<file path="src/rtl/cpu_pkg.sv">
// Shared LEGv8 core definitions: MUL sequencer state encoding and MUL decode constants.
// Latency: n/a (types and constants only).
// Backpressure: n/a.
package cpu_pkg;

    typedef enum logic [1:0] {
        IDLE = 2'd0,
        RUN  = 2'd1,
        DONE = 2'd2
    } mul_state_t;

    localparam logic [2:0]  ALUOP_MUL  = 3'b111;
    localparam logic [10:0] OPCODE_MUL = 11'b10011011000;

endpackage

</file>
<file path="src/rtl/mul_shift_add.sv">
// Shift-add multiplier datapath: acc/mcand/mplier/cnt registers driven by load/step.
// Latency: one step per cycle; acc_step and last_step preview the current step combinationally.
// Backpressure: none; the controller decides when load/step fire. MUL_EARLY_EXIT_EN enables mplier_zero.
module mul_shift_add
    import cpu_pkg::*;
#(
    parameter int WIDTH = 64
) (
    input  logic             clk,
    input  logic             reset,
    input  logic             load,
    input  logic             step,
    input  logic [WIDTH-1:0] op_a,
    input  logic [WIDTH-1:0] op_b,
    output logic [WIDTH-1:0] acc,
    output logic [WIDTH-1:0] acc_step,
    output logic             mplier_zero,
    output logic             last_step
);

    localparam int CW = $clog2(WIDTH) + 1;

    logic [WIDTH-1:0] acc_q, acc_d;
    logic [WIDTH-1:0] mcand_q, mcand_d;
    logic [WIDTH-1:0] mplier_q, mplier_d;
    logic [CW-1:0]    cnt_q, cnt_d, cnt_inc;

    always_comb begin
        acc_step = mplier_q[0] ? (acc_q + mcand_q) : acc_q;
        cnt_inc  = cnt_q + CW'(1);
        acc_d    = acc_q;
        mcand_d  = mcand_q;
        mplier_d = mplier_q;
        cnt_d    = cnt_q;
        if (load) begin
            acc_d    = '0;
            mcand_d  = op_a;
            mplier_d = op_b;
            cnt_d    = '0;
        end else if (step) begin
            acc_d    = acc_step;
            mcand_d  = mcand_q << 1;
            mplier_d = mplier_q >> 1;
            cnt_d    = cnt_inc;
        end
    end

    assign acc       = acc_q;
    assign last_step = (cnt_inc == CW'(WIDTH));

`ifdef MUL_EARLY_EXIT_EN
    assign mplier_zero = (mplier_q == '0);
`else
    assign mplier_zero = 1'b0;
`endif

    always_ff @(posedge clk) begin
        if (reset) begin
            acc_q    <= '0;
            mcand_q  <= '0;
            mplier_q <= '0;
            cnt_q    <= '0;
        end else begin
            acc_q    <= acc_d;
            mcand_q  <= mcand_d;
            mplier_q <= mplier_d;
            cnt_q    <= cnt_d;
        end
    end

endmodule

</file>
<file path="src/rtl/mul_sequencer.sv">
// Iterative MUL controller: stalls the front end while mul_shift_add iterates, then requests write-back.
// Latency: WIDTH+1 cycles start-to-done (shorter with MUL_EARLY_EXIT_EN when op_b has leading zeros).
// Backpressure: stall holds PC/IR through the start cycle and RUN; start outside IDLE is ignored.
module mul_sequencer
    import cpu_pkg::*;
#(
    parameter int WIDTH   = 64,
    parameter int REGADDR = 5
) (
    input  logic               clk,
    input  logic               reset,
    input  logic               start,
    input  logic               abort,
    input  logic [WIDTH-1:0]   op_a,
    input  logic [WIDTH-1:0]   op_b,
    input  logic [REGADDR-1:0] rd_in,
    output logic               stall,
    output logic               busy,
    output logic               done,
    output logic               wr_en,
    output logic [REGADDR-1:0] rd_out,
    output logic [WIDTH-1:0]   result
);

    mul_state_t         state_q, state_d;
    logic [WIDTH-1:0]   result_q, result_d;
    logic [REGADDR-1:0] rd_q, rd_d;
    logic [WIDTH-1:0]   acc, acc_step;
    logic               load, step, last_step;
`ifdef MUL_EARLY_EXIT_EN
    logic               mplier_zero;
`else
    logic               unused_mplier_zero;
`endif

    mul_shift_add #(.WIDTH(WIDTH)) u_dp (
        .clk         (clk),
        .reset       (reset),
        .load        (load),
        .step        (step),
        .op_a        (op_a),
        .op_b        (op_b),
        .acc         (acc),
        .acc_step    (acc_step),
`ifdef MUL_EARLY_EXIT_EN
        .mplier_zero (mplier_zero),
`else
        .mplier_zero (unused_mplier_zero),
`endif
        .last_step   (last_step)
    );

    // result is captured on entry to DONE so it is already valid in the done cycle.
    always_comb begin
        state_d  = state_q;
        result_d = result_q;
        rd_d     = rd_q;
        load     = 1'b0;
        step     = 1'b0;
        case (state_q)
            IDLE: begin
                if (start && !abort) begin
                    load    = 1'b1;
                    rd_d    = rd_in;
                    state_d = RUN;
                end
            end
            RUN: begin
                if (abort) begin
                    state_d = IDLE;
`ifdef MUL_EARLY_EXIT_EN
                end else if (mplier_zero) begin
                    result_d = acc;
                    state_d  = DONE;
`endif
                end else begin
                    step = 1'b1;
                    if (last_step) begin
                        result_d = acc_step;
                        state_d  = DONE;
                    end
                end
            end
            DONE:    state_d = IDLE;
            default: state_d = IDLE;
        endcase
    end

    always_comb begin
        stall  = ((state_q == IDLE) && start && !abort) || (state_q == RUN);
        busy   = (state_q != IDLE);
        done   = (state_q == DONE) && !abort;
        wr_en  = done;
        rd_out = rd_q;
        result = result_q;
    end

    always_ff @(posedge clk) begin
        if (reset) begin
            state_q  <= IDLE;
            result_q <= '0;
            rd_q     <= '0;
        end else begin
            state_q  <= state_d;
            result_q <= result_d;
            rd_q     <= rd_d;
        end
    end

endmodule

</file>
<file path="config.mk">
export PLATFORM = asap7
export DESIGN_NAME = mul_sequencer
export DESIGN_NICKNAME = d
export VERILOG_FILES = /design/src/rtl/cpu_pkg.sv /design/src/rtl/mul_shift_add.sv /design/src/rtl/mul_sequencer.sv
export SDC_FILE = /design/constraint.sdc
export NUM_CORES = 1
export LEC_CHECK = 0
export ABC_AREA = 1
export BUFFER_PORTS_ARGS = -buffer_cell BUFx2_ASAP7_75t_R
export CORE_ASPECT_RATIO = 0.7
export CORE_MARGIN = 1
export CORE_UTILIZATION = 60
export CORNER = BC
export DETAILED_ROUTE_END_ITERATION = 10
export HOLD_SLACK_MARGIN = 12.0
export PLACE_DENSITY = 0.88
export SYNTH_ARGS = -nofsm -noshare
export SYNTH_HDL_FRONTEND = slang
export SYNTH_HIERARCHICAL = 1
export SYNTH_MINIMUM_KEEP_SIZE = 0
export SYNTH_SLANG_ARGS = --single-unit
</file>
<file path="constraint.sdc">
# times in ps, capacitances in fF
create_clock -name clk -period 460 [get_ports clk]
set_input_delay 69 -clock clk [delete_from_list [all_inputs] [get_ports clk]]
set_output_delay 69 -clock clk [all_outputs]
set_load 1 [all_outputs]
</file>
== After elaboration in Yosys (flattened, before gate mapping) ==
Cells that the tools add are included.

* Equality and inequality tests: 5
* Reductions and logical operators: 13
* Add/sub/neg operators: 2
* Muxes and demuxes: 13
* Bitwise operators: 1

{| class="wikitable"
|+ Operators with widths
! kind !! count
|-
| $mux 64 || 5
|-
| $add 64x64->64 || 1
|-
| $add 7x1->7 const B || 1
|-
| $eq 7x7->1 const B || 1
|-
| $mux 2 || 3
|-
| $logic_and 1x1->1 || 4
|-
| $mux 1 || 4
|-
| $pmux 2 s2 || 1
|-
| $reduce_and 2->1 || 2
|-
| $reduce_bool 2->1 || 2
|-
| $ne 3x3->1 const B || 1
|-
| $reduce_and 3->1 || 1
|-
| $eq 2x1->1 const B || 1
|-
| $eq 2x2->1 const B || 1
|-
| $logic_not 2->1 || 1
|-
| $ne 2x2->1 const B || 1
|-
| $reduce_or 2->1 || 1
|-
| $logic_not 1->1 || 1
|-
| $logic_or 1x1->1 || 1
|-
| $not 1->1 || 1
|}

* Bits in registers: 270
* Logic and storage cells: 41

== Longest topological paths before layout ==
Gate-level depths: netlist of run 1.

* Word-level depth: 5
* Mapped depth: 18
* Depth with buffers taken out: 18

== Cells and area by module ==
The synthesis of run 1 kept the hierarchy.

{| class="wikitable"
|+ By module, submodules not included
! module !! seq. area each (µm²) !! instances !! area an instance (µm²) !! cells an instance
|-
| mul_shift_add || 58.028 || 1 || 261.390 || 2406
|-
| mul_sequencer || 20.704 || 1 || 55.404 || 403
|}

== Least setup slack after synthesis of run 1 ==
No wires, ideal clock.

* Kind: input -> register
* Start point: input port abort
* End point: register u_dp.mcand_q[41]
* Slack: 182.9 ps
* Stages: 10
* Path buffers: 4
* Arrival time: 270.9 ps
* Cells stage by stage: NOR3x1 > BUFx3 > BUFx2 > INVx1 > NOR2x1 > BUFx2 > BUFx2 > AO22x1 > AO21x1 > AND2x2

* Word-level cells in the longest chain between the ends: 5

{| class="wikitable"
|+ RTL lines
! element !! RTL line !! text
|-
| from (decl) || mul_sequencer.sv:13 || <nowiki>input logic abort,</nowiki>
|-
| $logic_not 1->1 || mul_sequencer.sv:62 || <nowiki>if (start && !abort) begin</nowiki>
|-
| $logic_and 1x1->1 || mul_sequencer.sv:62 ||
|-
| $mux 1 || mul_sequencer.sv:62 ||
|-
| $mux 1 || mul_sequencer.sv:60 || <nowiki>case (state_q)</nowiki>
|-
| $mux 64 / $reduce_bool 2->1 (equally long branches) || - ||
|-
| to (signal assigned) || mul_shift_add.sv:65 || <nowiki>mcand_q <= mcand_d;</nowiki>
|-
| to (decl) || mul_shift_add.sv:24 || <nowiki>logic [WIDTH-1:0] mcand_q, mcand_d;</nowiki>
|}

Several ways; a longest one is shown, not always the timed one.
A chain may end at the register's enable or synchronous reset.

== Worst setup path in the final report of run 1 ==
* Start point: register u_dp.cnt_q[0]
* End point: register result_q[52], in the netlist result[52]

* Word-level cells in the longest chain between the ends: 3

{| class="wikitable"
|+ RTL lines
! element !! RTL line !! text
|-
| from (decl) || mul_shift_add.sv:26 || <nowiki>logic [CW-1:0] cnt_q, cnt_d, cnt_inc;</nowiki>
|-
| from (signal assigned) || mul_shift_add.sv:67 || <nowiki>cnt_q <= cnt_d;</nowiki>
|-
| $add 7x1->7 || mul_shift_add.sv:30 || <nowiki>cnt_inc = cnt_q + CW'(1);</nowiki>
|-
| $eq 7x7->1 || mul_shift_add.sv:49 || <nowiki>assign last_step = (cnt_inc == CW'(WIDTH));</nowiki>
|-
| named net last_step || mul_sequencer.sv:29 || <nowiki>logic load, step, last_step;</nowiki>
|-
| $reduce_and 3->1 (no source line) || - ||
|-
| to (signal assigned) || mul_sequencer.sv:105 || <nowiki>result_q <= result_d;</nowiki>
|-
| to (decl) || mul_sequencer.sv:26 || <nowiki>logic [WIDTH-1:0] result_q, result_d;</nowiki>
|}

The timed path passes the listed nets, and every way through them passes these cells.

==> reports/results.ini, run 1 <==
[power_and_ir_drop]
pwr-share-seq=0.489
leakage_nw=215.1
finalPower_mw=1.965
p_int_mw=1.412
pwr-share-clk=0.328
p_switching_uw=553.6
cellPowerDensity_nw_per_um2=5927
switching_share=0.2817
peakVddDrop_mv=4.466
p_comb_frac=0.183

[layout]
drive_gt1_frac=0.2643
syn_to_final_growth_pct=5.199
fin_nets=3010
antenna_cells=0

[place]
portBuffers=209
hpwl_um=5816
place_congestion=0.6856

[hold_path]
hp-start=rd_in[3]
hold_class=in2reg
holdPathEnd=rd_out[3]
hold_depth=3

[route]
wl_per_cell_um=2.300
drtPass1Iterations=5
num_vias=22960
drt_iter0_drc=501
drcViolationCount=0
wl_m2_um=2681
vias_per_cell=7.516
antenna_left=0
dr_wl_m3_um=2950
dr_wl_m4_um=1221
routed_wirelength_um=7025

[worst_setup_path]
critPathCaptureType=flip-flop
critPathKind=reg2reg
reg2regPathDepth=7
crit_fanout=27
critPathRequiredTime_ps=517
r2r-end=result[52]
cp_data_arrival_time_ps=380
start_kind=flip-flop
r2r_start=u_dp/cnt_q[0]
rrSetupSlack_ps=137

[job]
drv_cap=0

[timing]
hold_violations=0
fmax_ghz=3.098
period_share=0.7017
fin_crit_ps=322.8
finalSetupViolCount=0
fin_skew_ps=10.79
slew_viol_final=0
setup_tns_ps=0
rsz0062_at_grt=no
worst_pin_slew_ps=302.6
slew-limit-headroom=0.05450

[global_route]
track_usage=0.1344
grt_max_degree=130
grt_pass1_wl_um=10850
overflow=0
first_global_vias=21060

[synth]
syn_area_um2=315.2
syn_inst=2774
ys.warnings.count=33
avgSynthCellArea_um2=0.1136

[cts]
ctsResizeCount=0
cts_hold_buf=0
cts_max_level=1
insertion_delay_ps=69
clk_pin_slew_ps=13
cts_tree=built
clock_path_buffers=3
cts_setup_buffers=0
cts_buffers=15
numClockSinks=270
root_buffer=BUFx8

[floorplan]
dieArea_um2=622.5
start_util=0.6104
io_pins=210
dieWidth_um=29.40
num_rows=70
core-area_um2=516.4
die_h_um=21.18

[run_status]
outcome=finished clean

how the worst max path moves through the flow:
stage                                from                end  slack [ps]  cells past startpoint
after floorplan                     abort   u_dp/mcand_q[41]         183                     10
after global placement              abort  u_dp/mplier_q[36]         135                      9
after detailed placement            abort  u_dp/mplier_q[30]         128                      9
after CTS                      state_q[0]              stall         136                      5
after global routing      u_dp/mcand_q[0]         result[58]         127                     14
final                       u_dp/cnt_q[0]         result[52]         137                      7
flip-flops by register name (all words and copies together) (netlist names):
name	count
result	64
u_dp/mcand_q	64
u_dp/mplier_q	64
u_dp/cnt_q	7
u_dp/acc	64
state_q	2
rd_out	5
routing by layer:
metal  vias up  global-route usage  part of all wire
M1        8969                   -                 -
M2       12210              0.3372              0.38
M3        1612              0.2324              0.42
M4         158             0.07406              0.17
M5           8             0.01919             0.022
M6           2                   0            0.0017
M7           -                   0           0.00028
power groups by stage:
| stage | clock network, mW | logic (mW) | registers, mW |
|---|---|---|---|
| 2_1_floorplan | 0 | 0.313 | 0.979 |
| 3_5_place_dp | 0 | 0.355 | 0.989 |
| 6_report | 0.645 | 0.360 | 0.960 |
| 3_3_place_gp | 0 | 0.350 | 0.988 |
| 4_1_cts | 0.645 | 0.356 | 0.961 |
| 5_1_grt | 0.670 | 0.373 | 0.961 |
metrics by stage:
stage	hold slack (ps)	std cells	utilization	setup slack, ps	instance area [um^2]
after floorplan	35.55	2773	-	182.9	315.2
after global placement	36.17	3031	0.6308	135.1	325.7
after detailed placement	37.02	3031	0.6308	128.4	325.7
after CTS	16.77	3055	0.6422	136.2	331.6
after global routing	17.74	3055	0.6422	126.7	331.6
final	21.12	3055	0.6422	137.2	331.6
area by class of cell:
class	instances	area [um^2]
multi-input cells	1804	199.0
fillers	2567	184.8
flip-flops and latches	270	78.73
inverters	550	25.03
repair buffers	231	17.80
clock buffers	20	5.263
well taps	176	5.132
clock inverters	4	0.6124
cells in the final DEF, fill, tap and decap left out, types with 5 or more instances in the layout:
cell	instances
XNOR2x1	9
NOR2x1	246
XOR2x2	50
NAND2x2	23
NOR3x1	7
AO22x1	93
DFFHQNx1	270
AND2x2	225
INVx2	49
BUFx16f	12
OAI21x1	249
OA21x2	67
INVx1	493
NAND2x1	185
NAND3x1	81
AND3x1	8
AOI21x1	305
NOR2x2	25
XOR2x1	5
AO21x1	129
INVx3	7
AO221x1	35
BUFx6f	11
BUFx2	212
OA211x2	13
MAJx2	5
BUFx3	11
XNOR2x2	37
critical path, stage by stage, from the launching register on:
cell and delay (ps):
DFFHQNx1 44, NOR2x1 17, AND5x1 31, AND2x2 63, INVx2 68, BUFx6f 36
OAI21x1 21, AOI21x1 12
(Power assumes the default switching activity.)
==> run 2: changes to the inputs <==
--- a/config.mk
+++ b/config.mk
@@ -5,15 +5,15 @@
 export SDC_FILE = /design/constraint.sdc
 export NUM_CORES = 1
 export LEC_CHECK = 0
-export ABC_AREA = 1
+export ABC_AREA = 0
 export BUFFER_PORTS_ARGS = -buffer_cell BUFx2_ASAP7_75t_R
 export CORE_ASPECT_RATIO = 0.7
 export CORE_MARGIN = 1
-export CORE_UTILIZATION = 60
+export CORE_UTILIZATION = 55
 export CORNER = BC
 export DETAILED_ROUTE_END_ITERATION = 10
 export HOLD_SLACK_MARGIN = 12.0
-export PLACE_DENSITY = 0.88
+export PLACE_DENSITY = 0.85
 export SYNTH_ARGS = -nofsm -noshare
 export SYNTH_HDL_FRONTEND = slang
 export SYNTH_HIERARCHICAL = 1
==> constraint.sdc (replaced) <==
# times in ps, capacitances in fF
create_clock -name clk -period 268 [get_ports clk]
set_input_delay 40.2 -clock clk [delete_from_list [all_inputs] [get_ports clk]]
set_output_delay 40.2 -clock clk [all_outputs]
set_load 1 [all_outputs]
==> run 2 against run 1 <==
Die area increased by 1.6%. Critical path type unchanged. Wire length increased by 17%. Final area increased by 12%. Largest cell class unchanged. Critical path depth is 6 higher. Register-to-register slack lost 200 ps. Non-clock buffer count up 777. Via count rose by 12%. The run now ends with setup timing unresolved. Global-route usage rose by 1.8 points.
==> reports/results.ini, run 2 <==
[run_status]
outcome=finished with violations
violations=setup timing

[synth]
avgSynthCellArea_um2=0.1232
syn_inst=2387
ys.warnings.count=33
syn_area_um2=294.1

[place]
hpwl_um=5904
place_congestion=0.6684
place_area_um2=334.4
portBuffers=209

[timing]
slew_viol_final=0
finalSetupViolCount=113
period_share=1.251
slew-limit-headroom=0.5070
fin_crit_ps=335.2
fin_ws_ps=-67.18
fmax_ghz=2.984
rsz0062_at_grt=yes
fin_skew_ps=8.869
setup_tns_ps=-4434
worst_pin_slew_ps=157.7
hold_violations=0

[floorplan]
io_pins=210
core-area_um2=529.0
num_rows=71
dieWidth_um=29.64
start_util=0.5559
die_h_um=21.35
dieArea_um2=632.6

[cts]
cts_max_level=1
insertion_delay_ps=68
cts_tree=built
cts_buffers=15
clk_pin_slew_ps=16
clock_path_buffers=3
numClockSinks=270
root_buffer=BUFx8

[power_and_ir_drop]
leakage_nw=292.2
p_int_mw=2.660
p_comb_frac=0.256
peakVddDrop_mv=5.339
switching_share=0.2862
pwr-share-seq=0.442
finalPower_mw=3.726
pwr-share-clk=0.301
p_switching_mw=1.067
cellPowerDensity_nw_per_um2=10030

[worst_setup_path]
critPathMaxStageDelay_ps=41
crit_fanout=3
start_kind=flip-flop
cp_data_arrival_time_ps=392
cp_slowest_cell=DFFHQNx1
crit_family=compound AO/OA/AOI/OAI gates
setup.worst_path.start=u_dp/mcand_q[0]
path_buf_inv=0
critPathRequiredTime_ps=325
cp_cell_sequence=NOR2x1 > FAx1 > OA211x2 > OR5x1 > AO21x2 > AO21x1 > AO21x2 > NAND3x2 > AOI211x1 > XNOR2x1 > NOR2x1 > XNOR2x2 > OA211x2
critPathCaptureType=flip-flop
critPathKind=reg2reg
r2r_start=u_dp/mcand_q[0]

[global_route]
track_usage=0.1525
grt_max_degree=72
overflow=0
first_global_vias=23760
grt_pass1_wl_um=12380

[layout]
stdcell_area_um2=371.6
drive_gt1_frac=0.5621
n_fill_cell=2291
final_cell_mix=BUFx2, BUFx3, NAND2x1
layout_commonest_cell=BUFx2
antenna_cells=0
fin_nets=3325
final_util=0.7025
syn_to_final_growth_pct=26.38

[job]
drv_cap=0

[route]
drt_iter0_drc=530
antenna_left=0
drcViolationCount=0
wl_per_cell_um=2.427
vias_per_cell=7.614
drtPass1Iterations=4
num_vias=25680
routed_wirelength_um=8187

[hold_path]
hp-start=op_a[21]
hold_class=in2reg

-- run 2: cell count changes in the layout (fill, tap and decap cells not counted), sizes merged, moves of 87 or more --
cell / before / now
INV: 553 / 197
OAI21: 249 / 51
NAND2: 208 / 306
AO21: 129 / 35
BUF: 251 / 1029
OA211: 13 / 236
AOI21: 305 / 159
AND2: 225 / 83
XNOR2: 46 / 133
-- run 2: metrics by stage --
stage,worst slack (ps),hold WS (ps),cells
2_1_floorplan,-75.64,42.92,2386
3_3_place_gp,-69.91,45.98,2948
3_5_place_dp,-73.78,47.40,2948
4_1_cts,-62.94,12.00,3366
5_1_grt,-73.79,12.07,3373
6_report,-67.18,13.59,3373
-- run 2: per-layer routing --
layer,vias up,track usage,wire [um]
M2,13550,0.3604,2795
M6,2,0,23
M4,276,0.06911,1440
M5,20,0.02463,219
M3,2261,0.2916,3706
M7,-,0,1
M1,9576,-,-
-- run 2: final cells by class --
cell class | count | area [um^2] | share of cell area
clock buffers | 21 | 5.336 | 0.01436
clock inverters | 4 | 0.5832 | 0.001569
inverters | 194 | 8.646 | 0.02326
multi-input cells | 1698 | 189.7 | 0.5105
flip-flops and latches | 270 | 78.94 | 0.2124
well taps | 178 | 5.190 | 0.01397
repair buffers | 1008 | 83.24 | 0.2240
-- run 2: worst reg2reg max path, stage by stage, from the launching register on --
cell and delay (ps):
DFFHQNx1 41, NOR2x1 15, FAx1 22, OA211x2 38, OR5x1 36, AO21x2 26
AO21x1 19, AO21x2 24, NAND3x2 17, AOI211x1 18, XNOR2x1 21, NOR2x1 10
XNOR2x2 23, OA211x2 19
-- run 2: what timing repair did --
| action | CTS | global route |
|---|---|---|
| gates resized for setup | 22 | 19 |
| endpoints found under the setup margin | 109 | 158 |
| hold endpoints to repair | 134 | 1 |
| pin swaps | 68 | 77 |
| hold buffers | 363 | 1 |
| setup buffers | 30 | 11 |
-- run 2: path summary, 6_finish.rpt --
| path | cells after the start | slack (ps) | end |
|---|---|---|---|
| hold reg to reg | 2 | 48 | u_dp/cnt_q[5] |
| hold / removal | 5 | 14 | u_dp/mcand_q[21] |
| setup / recovery | 13 | -67 | result[56] |
| setup reg to reg | 13 | -67 | result[56] |
-- run 2: power by group through the flow --
stage	sequential [mW]	clock (mW)	combinational, mW
2_1_floorplan	1.68	0	0.591
3_3_place_gp	1.70	0	0.756
3_5_place_dp	1.70	0	0.770
4_1_cts	1.65	1.12	0.926
5_1_grt	1.65	1.16	0.983
6_report	1.65	1.12	0.955
==> run 3: changes to the inputs <==
--- a/config.mk
+++ b/config.mk
@@ -14,6 +14,7 @@
 export DETAILED_ROUTE_END_ITERATION = 10
 export HOLD_SLACK_MARGIN = 12.0
 export PLACE_DENSITY = 0.85
+export REMOVE_ABC_BUFFERS = 1
 export SYNTH_ARGS = -nofsm -noshare
 export SYNTH_HDL_FRONTEND = slang
 export SYNTH_HIERARCHICAL = 1
==> run 3 against run 2 <==
The run still ends with setup timing unresolved. Sequential cell count unchanged. Final cell count increased by 1.3%. Setup slack got worse by 11 ps. Register-to-register slack got worse by 11 ps. Sequential power about the same. Clock power increased by 13%. Non-clock buffer count increased by 40. Clock skew decreased by 2.3 ps. Largest cell class unchanged.
==> reports/results.ini, run 3 (synthesis gave the netlist of run 2 again) <==
[timing]
rsz0062_at_grt=yes
fmax_ghz=2.886
finalSetupViolCount=112
period_share=1.293
slew-limit-headroom=0.5300
fin_crit_ps=346.5
slew_viol_final=0
fin_ws_ps=-78.52
hold_violations=0
worst_pin_slew_ps=150.4
fin_skew_ps=6.580

[floorplan]
die_h_um=21.35
dieWidth_um=29.64
core-area_um2=529.0
num_rows=71
dieArea_um2=632.6
io_pins=210
start_util=0.5559

[global_route]
overflow=0
grt_max_degree=92
track_usage=0.1481
first_global_vias=23830
grt_pass1_wl_um=12180

[cts]
cts_max_level=1
cts_buffers=16
insertion_delay_ps=68
clock_path_buffers=3
cts_tree=built
numClockSinks=270
clk_pin_slew_ps=17
root_buffer=BUFx8

[layout]
antenna_cells=0
syn_to_final_growth_pct=27.20
drive_gt1_frac=0.5653
final_cell_mix=BUFx2, BUFx3, NAND2x1
layout_commonest_cell=BUFx2
n_fill_cell=2245
fin_nets=3367
stdcell_count=3417

[power_and_ir_drop]
finalPower_mw=3.855
p_int_mw=2.765
pwr-share-clk=0.329
cellPowerDensity_nw_per_um2=10310
p_comb_frac=0.245
peakVddDrop_mv=7.685
leakage_nw=290.5
pwr-share-seq=0.426
switching_share=0.2827
p_switching_mw=1.090

[route]
routed_wirelength_um=8004
num_vias=25620
dr_wl_m4_um=1200
wl_per_cell_um=2.342
antenna_left=0
drt_iter0_drc=590
drcViolationCount=0
drtPass1Iterations=4
wl_m2_um=2705
dr_wl_m3_um=3871
vias_per_cell=7.497

[worst_setup_path]
cp_data_arrival_time_ps=403
crit_fanout=3
critPathCaptureType=flip-flop
setup.worst_path.start=u_dp/acc[0]
reg2regPathDepth=14
start_kind=flip-flop
critPathKind=reg2reg
critPathRequiredTime_ps=324
r2r_start=u_dp/acc[0]

[job]
drv_cap=0

[hold_path]
hold_class=in2reg
hold_depth=6
hp-start=op_b[63]

[place]
place_inst=2948
hpwl_um=5475
place_congestion=0.6280
portBuffers=209

[run_status]
violations=setup timing
outcome=finished with violations

[run 3: cell types whose count changed in the layout (fill, tap and decap cells not counted), sizes merged]
cell  change
BUF      +43
INV       +1
[run 3: repair_timing]
| item | CTS | global route |
|---|---|---|
| hold endpoints to repair | 133 | 2 |
| resized for setup | 18 | 12 |
| pin swaps | 120 | 76 |
| gates cloned | 0 | 1 |
| setup buffers | 27 | 28 |
| hold buffers | 390 | 2 |
| setup endpoints to repair | 110 | 220 |
[run 3: area by class of cell]
class	count	area, um^2	share of cell area
Clock buffer	24	6.328	0.01692
Clock inverter	4	0.6415	0.001715
Inverter	194	8.631	0.02307
Multi-Input combinational cell	1698	189.3	0.5061
Sequential cell	270	78.83	0.2108
Tap cell	178	5.190	0.01388
Timing Repair Buffer	1048	85.07	0.2274
Timing Repair inverter	1	0.05832	0.0001559
[run 3: final timing paths]
check	end	slack, ps
worst min-delay path	u_dp/mplier_q[63]	20
worst max register to register	result[52]	-79
worst max-delay path	result[52]	-79
worst min register to register	u_dp/cnt_q[5]	49
[run 3: power by group through the flow]
stage / sequential [mW] / combinational, mW / clock [mW]
2_1_floorplan: 1.73 / 0.538 / 0
3_3_place_gp: 1.69 / 0.752 / 0
3_5_place_dp: 1.69 / 0.763 / 0
4_1_cts: 1.64 / 0.913 / 1.26
5_1_grt: 1.64 / 0.974 / 1.31
6_report: 1.64 / 0.944 / 1.27
[run 3: metal layers]
metal	track usage	part of all wire
M4	0.04327	0.15
M6	0	0.00037
M5	0.02610	0.028
M2	0.3485	0.34
M7	0	0
M3	0.3013	0.48
[run 3: stage by stage]
stage / setup TNS, ps / hold WS, ps / cell area (um^2) / util / setup slack (ps)
6_report: -4968 / 19.78 / 374.1 / 0.7071 / -78.52
2_1_floorplan: -175560 / 34.93 / 275.6 / - / -1163
5_1_grt: -5599 / 16.24 / 374.1 / 0.7071 / -83.54
3_3_place_gp: -4978 / 46.10 / 333.0 / 0.6295 / -84.09
4_1_cts: -4255 / 12.08 / 371.3 / 0.7019 / -72.11
3_5_place_dp: -5364 / 46.96 / 333.0 / 0.6295 / -87.14
[run 3: worst max-delay path, cell delays in order, from the launching register on]
cell and delay [ps]:
DFFHQNx1 41, NOR2x1 15, FAx1 24, OA211x2 36, OR5x1 38, AO21x2 25, BUFx3 15, AO21x1 16
AO31x2 15, AO21x1 17, AND2x2 16, XNOR2x2 21, NOR2x1 9, XNOR2x2 23, OA211x2 19
